## src/rtl/rgb_ramp_ctrl_if.sv

```systemverilog
// Target-colour handshake between a colour source and the RGB ramp controller.
interface rgb_ramp_ctrl_if #(
  parameter int BITS = 8
);
  logic            tgt_valid;
  logic            tgt_ready;
  logic [BITS-1:0] tgt_red;
  logic [BITS-1:0] tgt_green;
  logic [BITS-1:0] tgt_blue;

  modport master (
    output tgt_valid, tgt_red, tgt_green, tgt_blue,
    input  tgt_ready
  );

  modport slave (
    input  tgt_valid, tgt_red, tgt_green, tgt_blue,
    output tgt_ready
  );
endinterface

```

## src/rtl/rgb_ramp_ctrl.sv

```systemverilog
// RGB level generator: accepts a target colour and slews each channel one LSB
// per STEP_DIV clocks toward it, then pulses done for one cycle.
module rgb_ramp_ctrl #(
  parameter int BITS     = 8,
  parameter int STEP_DIV = 16
) (
  input  logic             clk,
  input  logic             rst_n,
  rgb_ramp_ctrl_if.slave   tgt,
  output logic [BITS-1:0]  level_red,
  output logic [BITS-1:0]  level_green,
  output logic [BITS-1:0]  level_blue,
  output logic             busy,
  output logic             done
);

  localparam int                 TICK_W   = (STEP_DIV > 1) ? $clog2(STEP_DIV) : 1;
  localparam logic [TICK_W-1:0]  TICK_MAX = TICK_W'(STEP_DIV - 1);

  typedef enum logic [1:0] {
    IDLE = 2'd0,
    RAMP = 2'd1,
    DONE = 2'd2
  } state_t;

  state_t          state;
  logic [TICK_W-1:0] tick;
  logic [BITS-1:0] lvl_q   [3];
  logic [BITS-1:0] tgt_q   [3];
  logic [BITS-1:0] lvl_nxt [3];
  logic [BITS-1:0] in_tgt  [3];
  logic            step_now;
  logic            nxt_at_tgt;
  logic            in_at_lvl;

  // Saturating by construction: a channel only moves toward its target.
  function automatic logic [BITS-1:0] step_toward(input logic [BITS-1:0] cur,
                                                  input logic [BITS-1:0] goal);
    if (cur < goal)      return cur + BITS'(1);
    else if (cur > goal) return cur - BITS'(1);
    else                 return cur;
  endfunction

  always_comb begin
    in_tgt[0] = tgt.tgt_red;
    in_tgt[1] = tgt.tgt_green;
    in_tgt[2] = tgt.tgt_blue;
  end

  // NOTE: every always_comb output gets a default first so no path leaves it
  // unassigned, which would infer a latch.
  always_comb begin
    nxt_at_tgt = 1'b1;
    in_at_lvl  = 1'b1;
    for (int c = 0; c < 3; c++) begin
      lvl_nxt[c] = step_toward(lvl_q[c], tgt_q[c]);
      if (lvl_nxt[c] != tgt_q[c]) nxt_at_tgt = 1'b0;
      if (in_tgt[c] != lvl_q[c])  in_at_lvl  = 1'b0;
    end
  end

  assign step_now = (tick == TICK_MAX);

  // NOTE: sequential state uses non-blocking assignments only, so every
  // register samples pre-edge values regardless of statement order.
  always_ff @(posedge clk or negedge rst_n) begin
    if (!rst_n) begin
      state <= IDLE;
      tick  <= '0;
      for (int c = 0; c < 3; c++) begin
        lvl_q[c] <= '0;
        tgt_q[c] <= '0;
      end
    end else begin
      case (state)
        IDLE: begin
          if (tgt.tgt_valid) begin
            tick <= '0;
            for (int c = 0; c < 3; c++) tgt_q[c] <= in_tgt[c];
            state <= in_at_lvl ? DONE : RAMP;
          end
        end
        RAMP: begin
          tick <= step_now ? '0 : tick + TICK_W'(1);
          if (step_now) begin
            for (int c = 0; c < 3; c++) lvl_q[c] <= lvl_nxt[c];
            if (nxt_at_tgt) state <= DONE;
          end
        end
        DONE:    state <= IDLE;
        default: state <= IDLE;
      endcase
    end
  end

  assign tgt.tgt_ready = (state == IDLE);
  assign busy          = (state != IDLE);
  assign done          = (state == DONE);
  assign level_red     = lvl_q[0];
  assign level_green   = lvl_q[1];
  assign level_blue    = lvl_q[2];

endmodule

```

## src/flat_wrapper.sv

```systemverilog
// flat-port wrapper written by rule: the top's interface ports become plain ports
module rgb_ramp_ctrl_flat 
#(
  parameter int BITS     = 8,
  parameter int STEP_DIV = 16
)
  (clk, rst_n, level_red, level_green, level_blue, busy, done, tgt_tgt_valid, tgt_tgt_red, tgt_tgt_green, tgt_tgt_blue, tgt_tgt_ready);
  rgb_ramp_ctrl_if #(.BITS(BITS)) tgt_i ();
  input  logic clk;
  input  logic rst_n;
  output logic [BITS-1:0] level_red;
  output logic [BITS-1:0] level_green;
  output logic [BITS-1:0] level_blue;
  output logic busy;
  output logic done;
  input wire logic [$bits(tgt_i.tgt_valid)-1:0] tgt_tgt_valid;
  input wire logic [$bits(tgt_i.tgt_red)-1:0] tgt_tgt_red;
  input wire logic [$bits(tgt_i.tgt_green)-1:0] tgt_tgt_green;
  input wire logic [$bits(tgt_i.tgt_blue)-1:0] tgt_tgt_blue;
  output wire logic [$bits(tgt_i.tgt_ready)-1:0] tgt_tgt_ready;
  assign tgt_i.tgt_valid = tgt_tgt_valid;
  assign tgt_i.tgt_red = tgt_tgt_red;
  assign tgt_i.tgt_green = tgt_tgt_green;
  assign tgt_i.tgt_blue = tgt_tgt_blue;
  assign tgt_tgt_ready = tgt_i.tgt_ready;
  rgb_ramp_ctrl #(.BITS(BITS), .STEP_DIV(STEP_DIV)) u_core (.clk(clk), .rst_n(rst_n), .tgt(tgt_i), .level_red(level_red), .level_green(level_green), .level_blue(level_blue), .busy(busy), .done(done));
endmodule
```

## config.mk

```make
export PLATFORM = ihp-sg13g2
export DESIGN_NAME = rgb_ramp_ctrl_flat
export DESIGN_NICKNAME = d
export VERILOG_FILES = /design/src/rtl/rgb_ramp_ctrl_if.sv /design/src/rtl/rgb_ramp_ctrl.sv /design/src/flat_wrapper.sv
export SDC_FILE = /design/constraint.sdc
export NUM_CORES = 1
export LEC_CHECK = 0
export ABC_AREA = 0
export BUFFER_PORTS_ARGS = -buffer_cell sg13g2_buf_2
export CORE_MARGIN = 20
export CORE_UTILIZATION = 45
export DETAILED_ROUTE_END_ITERATION = 7
export SLEW_MARGIN = 20
export SYNTH_ARGS = -nofsm -noshare
export SYNTH_HDL_FRONTEND = slang
export SYNTH_SLANG_ARGS = --single-unit
```

## constraint.sdc

```tcl
create_clock -name clk -period 2.2 [get_ports clk]
set_input_delay 0.44 -clock clk [delete_from_list [all_inputs] [get_ports clk]]
set_output_delay 0.44 -clock clk [all_outputs]
set_load 0.02 [all_outputs]
```

After elaboration in Yosys (flattened, before gate mapping)
Cells that the tools add are included.
{"block": "classes", "n_eq_ne": 12, "muxes": 20, "n_lt_le_gt_ge": 6, "n_reduce_logical": 7, "n_addsub": 7}
{"op": "8-bit two-way mux", "n": 6}
{"op": "8-bit inequality test", "n": 6}
{"op": "8-bit by 1-bit adder with 8-bit output, second input constant", "n": 3}
{"op": "8-bit > comparator", "n": 3}
{"op": "8-bit < comparator", "n": 3}
{"op": "8-bit by 1-bit subtractor with 8-bit output, second input constant", "n": 3}
{"op": "2-bit two-way mux", "n": 4}
{"op": "4-bit two-way mux", "n": 2}
{"op": "4-bit case mux with 2 select lines", "n": 1}
{"op": "1-bit two-way mux", "n": 6}
{"op": "2-bit AND reduction", "n": 3}
{"op": "4-bit by 1-bit adder with 4-bit output, second input constant", "n": 1}
{"op": "4-bit equality test, second input constant", "n": 1}
{"op": "2-bit by 1-bit inequality test with 1-bit output, second input constant", "n": 2}
{"op": "2-bit case mux with 2 select lines", "n": 1}
{"op": "2-bit nonzero test", "n": 2}
{"op": "3-bit AND reduction", "n": 1}
{"op": "2-bit by 1-bit equality test with 1-bit output, second input constant", "n": 1}
{"op": "2-bit equality test, second input constant", "n": 1}
{"op": "2-bit logical NOT", "n": 1}
{"op": "2-bit inequality test, second input constant", "n": 1}
{"block": "word_totals", "word_cells": 60, "ff_bits": 54, "output_inout_bits": 27, "in_bits": 27}

Longest topological paths before layout
Gate-level depths: netlist (run 1).
{"block": "depth", "depth_word": 10, "ltp_mapped": 13, "depth_no_buf": 10}

Least setup slack after synthesis (run 1)
OpenSTA, ideal clock, no wires.
{"block": "synth_timing", "path_kind": "register to register", "startpoint": "reg u_core.lvl_q (netlist bit u_core.level_red[5])", "endpoint": "reg u_core.state[1]", "path_buffers": 2, "slack_ns": 0.315, "stages_incl_launch_ff": 13, "t_arrival_ns": 1.768, "t_required_ns": 2.083, "path_cell_list": "dfrbpq_1 -> buf_8 -> xor2_1 -> nor4_2 -> nand4_1 -> and3_1 -> buf_4 -> mux2_1 -> a21o_1 -> nor4_2 -> nand4_1 -> nor4_2 -> a21o_1"}
{"block": "synth_between", "elab_chain_cells": 9}
{"item": "from (decl)", "line": "rgb_ramp_ctrl.sv:28", "text": "logic [BITS-1:0] lvl_q [3];"}
{"item": "from (signal, indexed assignment)", "line": "rgb_ramp_ctrl.sv:71", "text": "lvl_q[c] <= '0;"}
{"item": "8-bit by 1-bit subtractor with 8-bit output or 8-bit > comparator (tied branches)", "line": "rgb_ramp_ctrl.sv:40", "text": "else if (cur > goal) return cur - BITS'(1);"}
{"item": "8-bit two-way mux", "line": "rgb_ramp_ctrl.sv:40"}
{"item": "8-bit two-way mux", "line": "rgb_ramp_ctrl.sv:39", "text": "if (cur < goal) return cur + BITS'(1);"}
{"item": "8-bit inequality test", "line": "rgb_ramp_ctrl.sv:57", "text": "if (lvl_nxt[c] != tgt_q[c]) nxt_at_tgt = 1'b0;"}
{"item": "1-bit two-way mux (3 in a row)", "line": "rgb_ramp_ctrl.sv:57"}
{"item": "2-bit by 1-bit inequality test with 1-bit output (no line)"}
{"item": "3-bit AND reduction (no line)"}
{"item": "to (signal assigned)", "line": "rgb_ramp_ctrl.sv:80", "text": "state <= in_at_lvl ? DONE : RAMP;"}
{"item": "to (decl)", "line": "rgb_ramp_ctrl.sv:26", "text": "state_t state;"}
Several ways; a longest one is shown, not always the timed one. The select of a mux whose other input is x is not followed.
A chain may end at the register's enable or synchronous reset.

Final worst setup path (run 1)
Same ends and word-level chain as after synthesis.

==> flow_results.xml, run 1 <==
<?xml version="1.0" encoding="UTF-8"?>
<metrics>
  <group name="clock_network">
    <metric name="hold_buffers" unit="">0</metric>
    <metric name="root_buffer" unit="">sg13g2_buf_4</metric>
    <metric name="clkSlewWorstSetupHoldPaths" unit="ns">0.05</metric>
    <metric name="insertion_delay" unit="ns">0.24</metric>
    <metric name="cts.sinks" unit="">54</metric>
    <metric name="cts_buffer_count" unit="">9</metric>
    <metric name="cts_max_path_buffers" unit="">2</metric>
    <metric name="maximum_level_of_the_cts_h_tree" unit="">3</metric>
    <metric name="tritoncts_clock_tree" unit="">done</metric>
  </group>
  <group name="power_and_ir_drop">
    <metric name="power.ir.vdd_worst" unit="mV">3.37</metric>
    <metric name="power_leakage" unit="nW">573</metric>
    <metric name="total_power_of_the_final_layout" unit="W">0.00348</metric>
    <metric name="power.density_cell_area" unit="nW/um^2">402</metric>
  </group>
  <group name="worst_setup_path">
    <metric name="critPathCaptureType" unit="">register</metric>
    <metric name="cp_data_arrival_time" unit="ns">2.20</metric>
    <metric name="timing.setup.critical_path_class" unit="">register to register</metric>
    <metric name="worst-endpoint-required" unit="ns">2.33</metric>
    <metric name="worstSetupStartpointType" unit="">register</metric>
    <metric name="critical_path.max_fanout" unit="">7</metric>
  </group>
  <group name="sta">
    <metric name="period_minus_slack" unit="ns">2.08</metric>
    <metric name="setup_repair_after_global_routing_missed_its_margin" unit="">no</metric>
    <metric name="totalNegativeSetupSlack" unit="ns">0</metric>
    <metric name="relative_slew_margins" unit="%">84.4</metric>
    <metric name="max_slew.worst_pin.slew" unit="ns">0.390</metric>
    <metric name="fin_max_slew_vios" unit="">0</metric>
    <metric name="period_share" unit="%">94.4</metric>
    <metric name="max_fanout_violation_count" unit="">0</metric>
    <metric name="max_freq" unit="MHz">481</metric>
    <metric name="setup_violations" unit="">0</metric>
    <metric name="timing.clock.skew" unit="ns">0.00709</metric>
    <metric name="worst_slack" unit="ns">0.123</metric>
    <metric name="final_hold_viol_count" unit="">0</metric>
  </group>
  <group name="place">
    <metric name="placed_area" unit="um^2">8420</metric>
    <metric name="hpwlAfterDp" unit="um">13800</metric>
    <metric name="portBuffers" unit="">53</metric>
    <metric name="globalplace.congestion" unit="">0.508</metric>
    <metric name="detailedPlace.worstSlack" unit="ns">0.0305</metric>
  </group>
  <group name="yosys">
    <metric name="post_synthesis_mean_instance_area" unit="um^2">14.6</metric>
    <metric name="yosys_synthesis_warning_count" unit="">1</metric>
    <metric name="netlist_instances" unit="">557</metric>
    <metric name="mappedNetlistNets" unit="">584</metric>
    <metric name="synth.lib_cells_used.distinct" unit="">33</metric>
    <metric name="netlist.area_leader.share" unit="%">32.5</metric>
    <metric name="synth_commonest_cells" unit="">sg13g2_xnor2_1, sg13g2_dfrbpq_1, sg13g2_nor2_1</metric>
    <metric name="synth_sequential_area_ratio" unit="%">32.5</metric>
    <metric name="synthTopCellsByArea" unit="">sg13g2_dfrbpq_1, sg13g2_xnor2_1, sg13g2_mux2_1, sg13g2_xor2_1, sg13g2_nor2_1</metric>
    <metric name="most_instantiated_flip_flop_cell_in_the_synthesis_netlist" unit="">sg13g2_dfrbpq_1</metric>
    <metric name="netlist_area" unit="um^2">8130</metric>
    <metric name="synth_most_common_cell" unit="">sg13g2_xnor2_1</metric>
    <metric name="ys_ff_latch" unit="">54</metric>
    <metric name="synth.largest_area_cell" unit="">sg13g2_dfrbpq_1</metric>
  </group>
  <group name="global_routing">
    <metric name="grt_most_used_layer" unit="">Metal2</metric>
    <metric name="first_pass_grt_wire_length" unit="um">26700</metric>
    <metric name="grt_antenna_before_repair" unit="">0</metric>
    <metric name="metal4_usage" unit="%">0.383</metric>
    <metric name="grt_pass1_vias" unit="">4247</metric>
    <metric name="groute.layer.metal2.usage" unit="%">17.9</metric>
    <metric name="grt_overflow_total" unit="">0</metric>
    <metric name="groute.usage.overall" unit="%">7.56</metric>
    <metric name="grt_start_max_net_pins" unit="">9</metric>
    <metric name="grt_util_metal3" unit="%">12.6</metric>
  </group>
  <group name="routing">
    <metric name="avgViaCountPerCell" unit="">6.64</metric>
    <metric name="drt.antenna.violating_nets" unit="">0</metric>
    <metric name="dr.pass1.iters" unit="">4</metric>
    <metric name="vias" unit="">4132</metric>
    <metric name="detail_route.drc_violations" unit="">0</metric>
    <metric name="drt-wirelength-per-cell" unit="um">27.3</metric>
    <metric name="initialDrtViolationCount" unit="">219</metric>
    <metric name="detail_route.wirelength" unit="um">17000</metric>
  </group>
  <group name="cells_and_area">
    <metric name="final_core_util" unit="%">50.2</metric>
    <metric name="antenna_cells" unit="">0</metric>
    <metric name="layout.cell_area.non_filler" unit="um^2">8640</metric>
    <metric name="layout.nets" unit="">649</metric>
    <metric name="syn2layout_area_growth" unit="%">6.25</metric>
    <metric name="drive_above_1_share" unit="%">11.6</metric>
  </group>
  <group name="floorplanning">
    <metric name="core_area" unit="um^2">17200</metric>
    <metric name="start_util" unit="%">47.2</metric>
    <metric name="well_tap_count" unit="">0</metric>
    <metric name="io_pins" unit="">54</metric>
    <metric name="die_w" unit="um">174</metric>
    <metric name="die_height" unit="um">174</metric>
    <metric name="num_rows" unit="">34</metric>
    <metric name="dieArea" unit="um^2">30400</metric>
  </group>
  <group name="min_path">
    <metric name="type_of_the_worst_min_delay_path" unit="">register to register</metric>
  </group>
  <group name="flow_run">
    <metric name="maxCapViolCount" unit="">0</metric>
  </group>
  <group name="run_status">
    <metric name="status" unit="">complete, no violations</metric>
  </group>
</metrics>
[kinds of logic (layout without fill, tap and decap cells)]
| group | count (synthesis) | count (layout) | synth area share (%) |
|---|---|---|---|
| AO/OA/AOI/OAI | 90 | 90 | 11.5 |
| XOR/XNOR | 84 | 84 | 15.0 |
| buffers and inverters | 80 | 145 | 8.03 |
| flip-flops | 54 | 54 | 32.5 |
| multiplexers | 40 | 40 | 9.17 |
| AND/OR/NAND/NOR | 209 | 209 | 23.8 |
[through the flow]
| step | hold WS (ns) | cells |
|---|---|---|
| CTS | 0.346 | 612 |
| detailed placement | 0.331 | 601 |
| floorplan | 0.299 | 557 |
| global route | 0.367 | 622 |
| global placement | 0.316 | 601 |
| finish | 0.349 | 622 |
[where the power goes]
part | total [W] | internal [W] | switching (W)
logic | 0.00126 | 0.000578 | 0.000681
registers | 0.00184 | 0.00163 | 0.000209
clock network | 0.000375 | 0.000154 | 0.000220
total | 0.00348 | 0.00236 | 0.00111
[critical path, stage by stage, from the launching register on]
cell and delay [ns]:
sg13g2_dfrbpq_1 0.28, sg13g2_xor2_1 0.14, sg13g2_nor4_2 0.22, sg13g2_nand4_1 0.18, sg13g2_and3_2 0.17, sg13g2_buf_1 0.14
sg13g2_nor4_1 0.20, sg13g2_nor2b_1 0.09, sg13g2_a22oi_1 0.09, sg13g2_nand4_1 0.16, sg13g2_nor4_2 0.15, sg13g2_a21o_1 0.14
[flip-flops by register name, indices dropped and copies added, names as in the netlist]
register	count
u_core.level_red	8
u_core.level_green	8
u_core.tick	4
u_core.level_blue	8
u_core.state	2
u_core.tgt_q	24
[layout by cell type, fill, tap and decap left out]
cell type / count
sg13g2_nor4_2: 3
sg13g2_nor4_1: 12
sg13g2_or3_1: 1
sg13g2_and4_1: 4
sg13g2_or2_1: 8
sg13g2_dfrbpq_1: 53
sg13g2_nor3_1: 20
sg13g2_nor2b_1: 15
sg13g2_xnor2_1: 55
sg13g2_nand2_2: 1
sg13g2_a21o_1: 9
sg13g2_nand4_1: 19
sg13g2_mux4_1: 1
sg13g2_buf_1: 49
sg13g2_buf_4: 9
sg13g2_or4_1: 3
sg13g2_dfrbpq_2: 1
sg13g2_a21oi_2: 2
sg13g2_a21oi_1: 23
sg13g2_and3_1: 4
sg13g2_and3_2: 1
sg13g2_nand2b_1: 20
sg13g2_xor2_1: 29
sg13g2_nand3b_1: 3
sg13g2_and2_1: 12
sg13g2_o21ai_1: 34
sg13g2_nand2_1: 28
sg13g2_inv_1: 32
sg13g2_mux2_1: 39
sg13g2_a22oi_1: 12
sg13g2_nor2_1: 44
sg13g2_a221oi_1: 10
sg13g2_nand3_1: 11
sg13g2_buf_2: 55
[area by class of cell]
cell class,count,area (um^2)
fill,1019,8570
clock buffer,9,131
sequential,54,2650
timing repair buffer,104,855
inverter,30,163
clock inverter,2,10.9
multi-input combinational,423,4830
[worst paths after layout]
path | start | endpoint | slack, ns | cells past startpoint
min in group asynchronous | rst_n | u_core.tgt_q[18] | 0.45 | 1
min reg2reg | u_core.level_green[7] | u_core.level_green[7] | 0.35 | 1
min | u_core.level_green[7] | u_core.level_green[7] | 0.35 | 1
max | u_core.level_red[5] | u_core.state[1] | 0.12 | 11
max in group asynchronous | rst_n | u_core.tgt_q[7] | 1.22 | 3
max reg2reg | u_core.level_red[5] | u_core.state[1] | 0.12 | 11
[repair_timing]
action / 4_1_cts / 5_1_grt
resized for setup: 0 / 2
setup buffers: 0 / 10
endpoints found under the setup margin: 0 / 2
[layer usage]
layer	vias up	wire, um
Metal1	2080	-
Metal2	1930	8250
Metal3	122	7970
Metal4	0	781
Metal5	-	0
Power figures use the tool's default switching activity.
==> inputs of run 2 (changes only) <==
Settings changed: ABC_AREA 0 to 1.
==> flow_results.xml, run 2 <==
<?xml version="1.0" encoding="UTF-8"?>
<metrics>
  <group name="run_status">
    <metric name="status" unit="">complete, no violations</metric>
  </group>
  <group name="worst_setup_path">
    <metric name="r2r_setup_slack" unit="ns">0.29</metric>
    <metric name="cp_num_cells" unit="">16</metric>
    <metric name="path_delay_family" unit="">simple AND/OR/NAND/NOR gates</metric>
    <metric name="cp-startpoint" unit="">u_core.level_green[5]</metric>
    <metric name="cp_cell_sequence" unit="">xnor2_1, nand2_2, nor2_2, nand2_2, nand2_2, nand2_2, nand2_2, nand4_1, nand3_1, nand3_1, nor2_1, nand3_1, nor2b_2, nand2_2, nand2_1, nand2_2</metric>
    <metric name="r2r_end" unit="">u_core.state[0]</metric>
    <metric name="end_point_of_the_critical_path" unit="">u_core.state[0]</metric>
    <metric name="critical_path.max_fanout" unit="">7</metric>
    <metric name="timing.setup.critical_path_class" unit="">register to register</metric>
    <metric name="crit_buf_inv" unit="">0</metric>
    <metric name="cp_data_arrival_time" unit="ns">2.04</metric>
    <metric name="worst-endpoint-required" unit="ns">2.33</metric>
    <metric name="worstSetupStartpointType" unit="">register</metric>
    <metric name="critPathCaptureType" unit="">register</metric>
    <metric name="r2r.worst_path.cells" unit="">16</metric>
    <metric name="critical_path.most_common_cell" unit="">sg13g2_nand2_2</metric>
    <metric name="timing.critical_path.slowest_cell_delay" unit="ns">0.32</metric>
    <metric name="worst_path_max_delay_cell" unit="">sg13g2_dfrbpq_1</metric>
    <metric name="r2r-start" unit="">u_core.level_green[5]</metric>
  </group>
  <group name="power_and_ir_drop">
    <metric name="seq_power_share" unit="%">50.9</metric>
    <metric name="switching_share" unit="%">34.8</metric>
    <metric name="netSwitchingPower" unit="W">0.00141</metric>
    <metric name="pwr-share-clk" unit="%">9.4</metric>
    <metric name="pwr-share-comb" unit="%">39.7</metric>
    <metric name="power.ir.vdd_worst" unit="mV">7.00</metric>
    <metric name="power.density_cell_area" unit="nW/um^2">519</metric>
    <metric name="power_leakage" unit="nW">531</metric>
    <metric name="total_internal_power" unit="W">0.00263</metric>
  </group>
  <group name="cells_and_area">
    <metric name="drive_above_1_share" unit="%">17.5</metric>
    <metric name="final_cell_count_no_fill" unit="">616</metric>
    <metric name="regMostFlops" unit="">u_core.tgt_q</metric>
    <metric name="layout.nets" unit="">643</metric>
    <metric name="syn2layout_area_growth" unit="%">5.56</metric>
    <metric name="layout.cells.most_common" unit="">sg13g2_nand2_1</metric>
    <metric name="antenna_cells" unit="">0</metric>
    <metric name="largest_register_ff_count" unit="">24</metric>
    <metric name="most-common-layout-cells" unit="">sg13g2_nand2_1, sg13g2_inv_1, sg13g2_nor2_1</metric>
  </group>
  <group name="min_path">
    <metric name="hold_path_startpoint" unit="">u_core.tick[0]</metric>
    <metric name="type_of_the_worst_min_delay_path" unit="">register to register</metric>
  </group>
  <group name="clock_network">
    <metric name="postCtsResizedCells" unit="">0</metric>
    <metric name="cts_max_path_buffers" unit="">2</metric>
    <metric name="cts.sinks" unit="">54</metric>
    <metric name="cts.repair_timing.setup_buffer_count" unit="">0</metric>
    <metric name="maximum_level_of_the_cts_h_tree" unit="">3</metric>
    <metric name="tritoncts_clock_tree" unit="">done</metric>
    <metric name="clkSlewWorstSetupHoldPaths" unit="ns">0.05</metric>
    <metric name="root_buffer" unit="">sg13g2_buf_4</metric>
    <metric name="insertion_delay" unit="ns">0.24</metric>
    <metric name="cts_buffer_count" unit="">9</metric>
    <metric name="hold_buffers" unit="">0</metric>
  </group>
  <group name="floorplanning">
    <metric name="io_pins" unit="">54</metric>
    <metric name="die_w" unit="um">168</metric>
    <metric name="core_area" unit="um^2">15900</metric>
    <metric name="num_rows" unit="">33</metric>
    <metric name="start_util" unit="%">46.3</metric>
    <metric name="dieArea" unit="um^2">28200</metric>
    <metric name="well_tap_count" unit="">0</metric>
    <metric name="die_height" unit="um">168</metric>
  </group>
  <group name="yosys">
    <metric name="synth_sequential_area_ratio" unit="%">35.9</metric>
    <metric name="synthXorXnorAreaFrac" unit="%">12.6</metric>
    <metric name="synth.lib_cells_used.distinct" unit="">31</metric>
    <metric name="ys_ff_latch" unit="">54</metric>
    <metric name="synth_most_common_cell" unit="">sg13g2_nand2_1</metric>
    <metric name="synth_commonest_cells" unit="">sg13g2_nand2_1, sg13g2_inv_1, sg13g2_nor2_1</metric>
    <metric name="synth.mux.area_fraction" unit="%">2.22</metric>
    <metric name="mappedNetlistNets" unit="">578</metric>
    <metric name="most_instantiated_flip_flop_cell_in_the_synthesis_netlist" unit="">sg13g2_dfrbpq_1</metric>
    <metric name="compound_gate_fraction_of_synth_area" unit="%">6.25</metric>
    <metric name="synthTopCellsByArea" unit="">sg13g2_dfrbpq_1, sg13g2_nand2_1, sg13g2_xnor2_1, sg13g2_nor2_1, sg13g2_inv_1</metric>
    <metric name="main_combinational_cell_family_by_area_after_synthesis" unit="">simple AND/OR/NAND/NOR gates</metric>
    <metric name="netlist_area" unit="um^2">7370</metric>
    <metric name="netlist.area_leader.share" unit="%">35.9</metric>
    <metric name="synth.largest_area_cell" unit="">sg13g2_dfrbpq_1</metric>
    <metric name="netlist_instances" unit="">551</metric>
    <metric name="synth_simple_gate_area_share" unit="%">32.9</metric>
    <metric name="yosys_synthesis_warning_count" unit="">1</metric>
    <metric name="post_synthesis_mean_instance_area" unit="um^2">13.4</metric>
  </group>
  <group name="sta">
    <metric name="fin_max_slew_vios" unit="">0</metric>
    <metric name="final_hold_viol_count" unit="">0</metric>
    <metric name="totalNegativeSetupSlack" unit="ns">0</metric>
    <metric name="period_share" unit="%">86.8</metric>
    <metric name="period_minus_slack" unit="ns">1.91</metric>
    <metric name="relative_slew_margins" unit="%">87.6</metric>
    <metric name="timing.clock.skew" unit="ns">0.00904</metric>
    <metric name="max_slew.worst_pin.slew" unit="ns">0.311</metric>
    <metric name="max_freq" unit="MHz">524</metric>
    <metric name="max_fanout_violation_count" unit="">0</metric>
    <metric name="setup_repair_after_global_routing_missed_its_margin" unit="">no</metric>
    <metric name="setup_violations" unit="">0</metric>
  </group>
  <group name="routing">
    <metric name="dr.pass1.iters" unit="">4</metric>
    <metric name="drt.antenna.violating_nets" unit="">0</metric>
    <metric name="vias" unit="">3567</metric>
    <metric name="initialDrtViolationCount" unit="">166</metric>
    <metric name="detail_route.drc_violations" unit="">0</metric>
    <metric name="avgViaCountPerCell" unit="">5.79</metric>
    <metric name="detail_route.wirelength" unit="um">14600</metric>
    <metric name="drt-wirelength-per-cell" unit="um">23.8</metric>
  </group>
  <group name="global_routing">
    <metric name="grt_antenna_before_repair" unit="">0</metric>
    <metric name="grt_pass1_vias" unit="">3713</metric>
    <metric name="grt_overflow_total" unit="">0</metric>
    <metric name="groute.usage.overall" unit="%">7.28</metric>
    <metric name="grt_start_max_net_pins" unit="">9</metric>
    <metric name="first_pass_grt_wire_length" unit="um">23400</metric>
  </group>
  <group name="place">
    <metric name="portBuffers" unit="">53</metric>
    <metric name="numPlacedInstances" unit="">605</metric>
    <metric name="globalplace.congestion" unit="">0.500</metric>
    <metric name="hpwlAfterDp" unit="um">12200</metric>
  </group>
  <group name="flow_run">
    <metric name="maxCapViolCount" unit="">0</metric>
  </group>
</metrics>
-- run 2: how the worst min path moves through the flow --
stage	to	slack (ns)	cells past startpoint
finish	u_core.tick[0]	0.30	2
global route	u_core.tick[3]	0.32	2
CTS	u_core.tick[3]	0.31	2
detailed placement	u_core.tick[3]	0.29	2
global placement	u_core.tick[3]	0.28	2
floorplan	u_core.tick[3]	0.26	2
-- run 2: logic make-up (layout without fill, tap and decap cells) --
group           after synthesis  count (layout)
xor+xnor                     64              64
simple gates                290             290
buf+inv                      86             151
compound gates               48              48
mux                           9               9
flops                        54              54
-- run 2: cell type report --
cell class | instances | area, um^2
clock buffers | 9 | 131
flip-flops and latches | 54 | 2650
repair buffers | 75 | 651
inverters | 65 | 365
multi-input cells | 411 | 3980
clock inverters | 2 | 10.9
fillers | 1021 | 8150
-- run 2: tightest hold or removal path, delay by kind of cell (launching register included) --
family | cells | cell delay (ns)
compound gates | 1 | 0.05
buf+inv | 1 | 0.03
flops | 1 | 0.19
-- run 2: stage by stage --
step	area, um^2	power (W)	worst slack, ns	hold WS [ns]	utilization (%)
2_1_floorplan	7370	0.00330	0.555	0.265	-
3_3_place_gp	7640	0.00365	0.335	0.276	48.0
5_1_grt	7780	0.00432	0.0440	0.325	48.8
6_report	7780	0.00403	0.291	0.304	48.8
3_5_place_dp	7640	0.00368	0.321	0.292	48.0
4_1_cts	7780	0.00406	0.309	0.306	48.8
-- run 2: layer usage --
metal	up-vias	wire length (um)	part of all wire, %	GRT usage [%]
Metal5	-	0	0	0
Metal4	0	462	3.2	0.194
Metal3	91	6690	46	11.8
Metal2	1574	7490	51	17.8
Metal1	1902	-	-	-
-- run 2: power groups by stage --
stage,registers (W),logic (W),clock network [W]
3_3_place_gp,0.00208,0.00157,0
4_1_cts,0.00206,0.00161,0.000394
2_1_floorplan,0.00202,0.00128,0
5_1_grt,0.00210,0.00180,0.000424
6_report,0.00206,0.00160,0.000379
3_5_place_dp,0.00208,0.00160,0
